**src/rtl/vga_timing_pkg.sv**
```systemverilog
// Shared 640x480@60 timing constants, counter widths and the RGB444 pixel type
// used by the scanout path.
package vga_timing_pkg;

    localparam int H_ACTIVE     = 640;
    localparam int H_FRONT      = 16;
    localparam int H_SYNC       = 96;
    localparam int H_BACK       = 48;
    localparam int V_ACTIVE     = 480;
    localparam int V_FRONT      = 10;
    localparam int V_SYNC       = 2;
    localparam int V_BACK       = 33;
    localparam int H_TOTAL      = H_ACTIVE + H_FRONT + H_SYNC + H_BACK;
    localparam int V_TOTAL      = V_ACTIVE + V_FRONT + V_SYNC + V_BACK;
    localparam int CLK_DIV      = 4;
    localparam int READ_LATENCY = 1;
    localparam int COLOR_DEPTH  = 4;

    localparam int H_CNT_W = 10;
    localparam int V_CNT_W = 10;
    localparam int COORD_W = 13;

    typedef struct packed {
        logic [COLOR_DEPTH-1:0] r;
        logic [COLOR_DEPTH-1:0] g;
        logic [COLOR_DEPTH-1:0] b;
    } rgb444_t;

endpackage

```
**src/rtl/vga_timing_gen.sv**
```systemverilog
// Pixel-clock divider plus horizontal/vertical raster counters, with active,
// sync-window and blanking decode and the frame/vblank start pulses.
module vga_timing_gen
    import vga_timing_pkg::*;
#(
    parameter int H_VISIBLE = 640,
    parameter int H_FPORCH  = 16,
    parameter int H_PULSE   = 96,
    parameter int H_BPORCH  = 48,
    parameter int V_VISIBLE = 480,
    parameter int V_FPORCH  = 10,
    parameter int V_PULSE   = 2,
    parameter int V_BPORCH  = 33,
    parameter int DIVIDE    = 4
) (
    input  logic               clock,
    input  logic               reset,
    output logic               tick,
    output logic [H_CNT_W-1:0] h_count,
    output logic [V_CNT_W-1:0] v_count,
    output logic               active,
    output logic               hsync_window,
    output logic               vsync_window,
    output logic               vblank,
    output logic               frame_start,
    output logic               vblank_start
);

    localparam int H_LAST   = H_VISIBLE + H_FPORCH + H_PULSE + H_BPORCH - 1;
    localparam int V_LAST   = V_VISIBLE + V_FPORCH + V_PULSE + V_BPORCH - 1;
    localparam int HS_FIRST = H_VISIBLE + H_FPORCH;
    localparam int HS_LAST  = HS_FIRST + H_PULSE - 1;
    localparam int VS_FIRST = V_VISIBLE + V_FPORCH;
    localparam int VS_LAST  = VS_FIRST + V_PULSE - 1;
    localparam int DIV_W    = (DIVIDE > 1) ? $clog2(DIVIDE) : 1;

    logic [DIV_W-1:0]   div_count_reg;
    logic [H_CNT_W-1:0] h_count_reg;
    logic [H_CNT_W-1:0] h_next;
    logic [V_CNT_W-1:0] v_count_reg;
    logic [V_CNT_W-1:0] v_next;
    logic               running_reg;
    logic               frame_start_reg;
    logic               vblank_start_reg;

    assign tick = (div_count_reg == DIV_W'(DIVIDE - 1));

    // The first tick after reset enters pixel (0,0) instead of stepping past it,
    // so the opening pixel of the first frame is still fetched and displayed.
    always_comb begin
        h_next = h_count_reg;
        v_next = v_count_reg;
        if (running_reg) begin
            if (h_count_reg == H_CNT_W'(H_LAST)) begin
                h_next = '0;
                v_next = (v_count_reg == V_CNT_W'(V_LAST)) ? '0 : v_count_reg + V_CNT_W'(1);
            end else begin
                h_next = h_count_reg + H_CNT_W'(1);
            end
        end
    end

    always_ff @(posedge clock or posedge reset) begin
        if (reset) begin
            div_count_reg    <= '0;
            h_count_reg      <= '0;
            v_count_reg      <= '0;
            running_reg      <= 1'b0;
            frame_start_reg  <= 1'b0;
            vblank_start_reg <= 1'b0;
        end else begin
            div_count_reg    <= tick ? '0 : div_count_reg + DIV_W'(1);
            frame_start_reg  <= 1'b0;
            vblank_start_reg <= 1'b0;
            if (tick) begin
                running_reg      <= 1'b1;
                h_count_reg      <= h_next;
                v_count_reg      <= v_next;
                frame_start_reg  <= (h_next == '0) && (v_next == '0);
                vblank_start_reg <= (h_next == '0) && (v_next == V_CNT_W'(V_VISIBLE));
            end
        end
    end

    assign h_count      = h_count_reg;
    assign v_count      = v_count_reg;
    assign active       = (h_count_reg < H_CNT_W'(H_VISIBLE)) && (v_count_reg < V_CNT_W'(V_VISIBLE));
    assign hsync_window = (h_count_reg >= H_CNT_W'(HS_FIRST)) && (h_count_reg <= H_CNT_W'(HS_LAST));
    assign vsync_window = (v_count_reg >= V_CNT_W'(VS_FIRST)) && (v_count_reg <= V_CNT_W'(VS_LAST));
    assign vblank       = (v_count_reg >= V_CNT_W'(V_VISIBLE));
    assign frame_start  = frame_start_reg;
    assign vblank_start = vblank_start_reg;

endmodule

```
**src/rtl/framebuffer_scanout.sv**
```systemverilog
// Read side of the framebuffer: fetches one word per visible pixel, drives
// VGA colour and syncs one pixel behind the counters, and defers clears to vblank.
module framebuffer_scanout
    import vga_timing_pkg::*;
#(
    parameter int H_VISIBLE  = 640,
    parameter int H_FPORCH   = 16,
    parameter int H_PULSE    = 96,
    parameter int H_BPORCH   = 48,
    parameter int V_VISIBLE  = 480,
    parameter int V_FPORCH   = 10,
    parameter int V_PULSE    = 2,
    parameter int V_BPORCH   = 33,
    parameter int DIVIDE     = 4,
    parameter int RD_LATENCY = 1
) (
    input  logic                     clock,
    input  logic                     reset,
    output logic                     readEnable,
    output logic [COORD_W-1:0]       readX,
    output logic [COORD_W-1:0]       readY,
    input  logic [3*COLOR_DEPTH-1:0] readVal,
    input  logic                     clearRequest,
    output logic                     clearBuffer,
    output logic [COLOR_DEPTH-1:0]   red,
    output logic [COLOR_DEPTH-1:0]   green,
    output logic [COLOR_DEPTH-1:0]   blue,
    output logic                     hsync,
    output logic                     vsync,
    output logic                     vblank,
    output logic                     frameStart
);

    logic               tick;
    logic [H_CNT_W-1:0] h_count;
    logic [V_CNT_W-1:0] v_count;
    logic               active;
    logic               hsync_window;
    logic               vsync_window;
    logic               vblank_start;
    logic               pixel_start_reg;
    logic               clear_pending_reg;
    rgb444_t            pixel_reg;
    logic               pending_reg [RD_LATENCY];

    vga_timing_gen #(
        .H_VISIBLE (H_VISIBLE),
        .H_FPORCH  (H_FPORCH),
        .H_PULSE   (H_PULSE),
        .H_BPORCH  (H_BPORCH),
        .V_VISIBLE (V_VISIBLE),
        .V_FPORCH  (V_FPORCH),
        .V_PULSE   (V_PULSE),
        .V_BPORCH  (V_BPORCH),
        .DIVIDE    (DIVIDE)
    ) u_timing (
        .clock        (clock),
        .reset        (reset),
        .tick         (tick),
        .h_count      (h_count),
        .v_count      (v_count),
        .active       (active),
        .hsync_window (hsync_window),
        .vsync_window (vsync_window),
        .vblank       (vblank),
        .frame_start  (frameStart),
        .vblank_start (vblank_start)
    );

    // Tracks the outstanding read so readVal is only sampled when it belongs to us.
    for (genvar gi = 0; gi < RD_LATENCY; gi++) begin : g_pending
        if (gi == 0) begin : g_first
            always_ff @(posedge clock or posedge reset) begin
                if (reset) pending_reg[gi] <= 1'b0;
                else       pending_reg[gi] <= readEnable;
            end
        end else begin : g_rest
            always_ff @(posedge clock or posedge reset) begin
                if (reset) pending_reg[gi] <= 1'b0;
                else       pending_reg[gi] <= pending_reg[gi-1];
            end
        end
    end

    always_ff @(posedge clock or posedge reset) begin
        if (reset) begin
            pixel_start_reg   <= 1'b0;
            readEnable        <= 1'b0;
            readX             <= '0;
            readY             <= '0;
            pixel_reg         <= '0;
            red               <= '0;
            green             <= '0;
            blue              <= '0;
            hsync             <= 1'b1;
            vsync             <= 1'b1;
            clearBuffer       <= 1'b0;
            clear_pending_reg <= 1'b0;
        end else begin
            pixel_start_reg <= tick;
            readEnable      <= pixel_start_reg && active;
            if (pixel_start_reg && active) begin
                readX <= COORD_W'(h_count);
                readY <= COORD_W'(v_count);
            end
            if (pending_reg[RD_LATENCY-1]) begin
                pixel_reg <= rgb444_t'(readVal);
            end
            // Counters still hold the pixel whose period ends here, so colour
            // and syncs come out together exactly one pixel behind them.
            if (tick) begin
                red   <= active ? pixel_reg.r : '0;
                green <= active ? pixel_reg.g : '0;
                blue  <= active ? pixel_reg.b : '0;
                hsync <= ~hsync_window;
                vsync <= ~vsync_window;
            end
            clearBuffer       <= vblank_start && clear_pending_reg;
            clear_pending_reg <= clearRequest || (clear_pending_reg && !vblank_start);
        end
    end

endmodule
```
**config.mk**
```make
export PLATFORM = asap7
export DESIGN_NAME = framebuffer_scanout
export DESIGN_NICKNAME = d
export VERILOG_FILES = /design/src/rtl/vga_timing_pkg.sv /design/src/rtl/vga_timing_gen.sv /design/src/rtl/framebuffer_scanout.sv
export SDC_FILE = /design/constraint.sdc
export NUM_CORES = 1
export LEC_CHECK = 0
export ABC_AREA = 1
export BUFFER_PORTS_ARGS = -buffer_cell BUFx2_ASAP7_75t_R
export CORE_ASPECT_RATIO = 0.8
export CORE_MARGIN = 3
export CORE_UTILIZATION = 31
export CORNER = TC
export DETAILED_ROUTE_END_ITERATION = 8
export SLEW_MARGIN = 20
export SYNTH_ARGS = -nofsm -noshare
export SYNTH_HDL_FRONTEND = slang
export SYNTH_SLANG_ARGS = --single-unit
```
**constraint.sdc**
```tcl
# times in ps, capacitances in fF
create_clock -name clock -period 1030 [get_ports clock]
set_clock_uncertainty 15 [all_clocks]
set_input_delay 154.5 -clock clock [delete_from_list [all_inputs] [get_ports clock]]
set_output_delay 154.5 -clock clock [all_outputs]
set_load 0.5 [all_outputs]
```
==> results.toml <==
[floorplanning]
dieArea_um2 = 412.5
die_height_um = 18.78
die_w_um = 21.97
pin_count = 59
num_rows = 46
core_um2 = 197.9
start_util = 0.3198

[placed_design]
dp_slack_ps = 666.4
place.detailed.hpwl_um = 1012
io_buffers = 52
gp_congestion = 0.5259

[detailed_routing]
routedWlPerCell_um = 1.970
drtIter0Drc = 96
ant_nets = 0
drc_errors = 0
via_per_inst = 5.937
drt-total-wl_um = 1318
dr.pass1.iters = 4
vias = 3972

[clock_tree]
htreeDepth = 3
clkSinkCount = 76
clk_path_buf_depth = 2
cts_resized = 0
numCtsBuffers = 9
clk_pin_slew_ps = 27
clock_latency_ps = 66
cts_tree = "built"
postCtsSetupBuffers = 0
cts-root-buf = "BUFx4"
hold_buffers = 0

[yosys]
synth_cell_types = 35
synthArstFlopShare = 1.000
syn_inst = 454
ys.flop_type = "DFFASRHQNx1"
synth_area_per_cell_um2 = 0.1393
yosysWarnings = 1
mappedNetlistArea_um2 = 63.26
synth_seq_cells = 76
yosysSeqAreaShare = 0.4554

[setup_path]
crit_path_top_delay_cell = "DFFASRHQNx1"
crit_type = "flip-flop to output pin"
critPathMaxStageDelay_ps = 94
cp_top_family = "flip-flops"
cp_data_arrival_time_ps = 255
required_ps = 861
worstRegToRegCells = 9
rr_startpoint = "u_timing.running_reg$_DFFE_PP0P_"
startpoint_type = "flip-flop"
cp-end-kind = "output pin"
path_buf_inv = 1
timing.rr.end = "u_timing.frame_start$_DFF_PP0_"
crit_chain = "NOR2x2, AO21x2, BUFx2"
crit_fanout = 7
r2r_slack_ps = 688

[hold_path]
whs_endpoint = "pending_reg$_DFF_PP0_"
hold_start = "readEnable$_DFF_PP0_"
whs_path_depth = 1
holdCritPathClass = "flip-flop to flip-flop"

[timing]
setup_viol = 0
max_freq_ghz = 2.354
drv_slew = 0
tightestPinTransition_ps = 223.8
finalHoldViolations = 0
slew_headroom = 0.3006
finalWorstSetupSlack_ps = 605.1
fin_setup_tns_ps = 0
rsz0062_at_grt = "no"
fin_crit_sh = 0.4125
period_minus_slack_ps = 424.9

[power]
vdd_ir_drop_max_uv = 651.2
internal_power_uw = 81.41
power_density_mw_per_mm2 = 1676
p_leak_nw = 53.41
switching_power_uw = 40.32
sequentialPowerShare = 0.493
clockPowerShare = 0.438
power.share.combinational = 0.069
switching_share = 0.3311

[global_route]
grt_max_degree = 51
grt_pass1_vias = 3781
grt_pass1_wl_um = 2048
grtUsageTotal = 0.03959
grt_overflow = 0

[cells_and_area]
fin_nets = 588
fillCellCount = 983
antennaDiodeCount = 0
drive_gt1_frac = 0.2686
areaGrowthSynthToFinish_pct = 14.84
largest_register_ffs = 12

[run_status]
status = "finished clean"

[run]
max_cap_viol_count = 0
[metrics by stage]
stage / hold WS (ps) / utilization / cell area (µm²) / power [mW] / instances
6_report: 31.44 / 0.3672 / 72.65 / 0.1218 / 669
4_1_cts: 33.01 / 0.3672 / 72.65 / 0.1234 / 669
5_1_grt: 34.62 / 0.3672 / 72.65 / 0.1268 / 669
3_3_place_gp: 36.57 / 0.3585 / 70.93 / 0.07029 / 654
3_5_place_dp: 36.51 / 0.3585 / 70.93 / 0.07041 / 654
2_1_floorplan: 34.09 / - / 66.76 / 0.06827 / 534
[worst reg2reg max path, stage by stage, from the launching register on]
cell and delay (ps):
DFFASRHQNx1 96, NOR2x2 34, NAND3x2 36, NOR2x2 42
NAND2x2 26, NAND2x1 17, NAND2x1 18, NOR2x1 21
NAND2x1 20, NOR2x2 11
[kinds of logic (layout without fill, tap and decap cells)]
| family | Yosys count | after routing | share of synthesized area |
|---|---|---|---|
| other | 2 | 82 | 0.001383 |
| xor gates and xnor gates | 6 | 6 | 0.01521 |
| and+or+nand+nor | 169 | 169 | 0.2814 |
| buffers and inverters | 110 | 153 | 0.1009 |
| DFF | 76 | 76 | 0.4554 |
| AOI/OAI and AO/OA | 91 | 91 | 0.1457 |
[power groups by stage]
stage          Clock (mW)  Sequential (mW)  Combinational (mW)
2_1_floorplan           0           0.0620             0.00628
3_5_place_dp            0           0.0620             0.00843
3_3_place_gp            0           0.0619             0.00834
6_report           0.0533           0.0601             0.00841
5_1_grt            0.0575           0.0601             0.00927
4_1_cts            0.0548           0.0601             0.00846
[cell type report]
cell class              count  area [µm²]  area share
repair buffers             55       4.053     0.05579
multi-input cells         266       27.98      0.3851
flip-flops and latches     76       28.81      0.3965
well taps                  92       2.683     0.03693
inverters                  83       3.820     0.05258
clock buffers               9      0.9185     0.01264
tie cells                  82       3.587     0.04937
clock inverters             6      0.8019     0.01104
[synthesized netlist by cell type, types with 4 or more instances]
cell / count / share of area
BUFx2: 17 / 0.020
AND2x2: 4 / 0.0055
BUFx6f: 4 / 0.0092
NAND2x2: 6 / 0.014
AOI21x1: 8 / 0.015
NAND2x1: 45 / 0.062
OA21x2: 23 / 0.037
NOR3x1: 5 / 0.013
DFFASRHQNx1: 76 / 0.46
AND3x1: 29 / 0.040
NOR2x2: 12 / 0.028
OAI21x1: 5 / 0.0092
AO21x2: 21 / 0.034
NOR2x1: 50 / 0.069
NAND3x1: 10 / 0.025
INVx1: 76 / 0.053
AO21x1: 31 / 0.043
INVx2: 4 / 0.0037
XOR2x2: 5 / 0.013
[how the worst max path moves through the flow]
stage	slack, ps	from	cells after the start	to
CTS	603	u_timing.v_count[5]$_DFFE_PP0P_	3	vblank
global placement	669	reset	3	vsync$_DFFE_PP1P_
finish	605	u_timing.v_count[5]$_DFFE_PP0P_	3	vblank
floorplan	568	reset	1	hsync$_DFFE_PP1P_
global route	594	u_timing.v_count[5]$_DFFE_PP0P_	3	vblank
detailed placement	666	reset	3	vsync$_DFFE_PP1P_
[cell usage in the layout (no fill, tap or decap), types with 21 or more instances in the layout]
cell	synthesis	routed
DFFASRHQNx1	76	76
TIEHIx1	1	76
INVx1	76	75
BUFx2	17	52
NOR2x1	50	50
NAND2x1	45	45
AO21x1	31	31
AND3x1	29	29
OA21x2	23	23
AO21x2	21	21
[metal layers]
metal	vias to the layer above	routed length, µm	GRT usage
M4	37	165	0.02864
M3	178	593	0.07249
M5	0	27	0.006523
M1	1553	-	-
M7	-	0	0
M2	2204	531	0.08603
M6	0	0	0
Note: power is estimated with default switching activity, not from simulation.
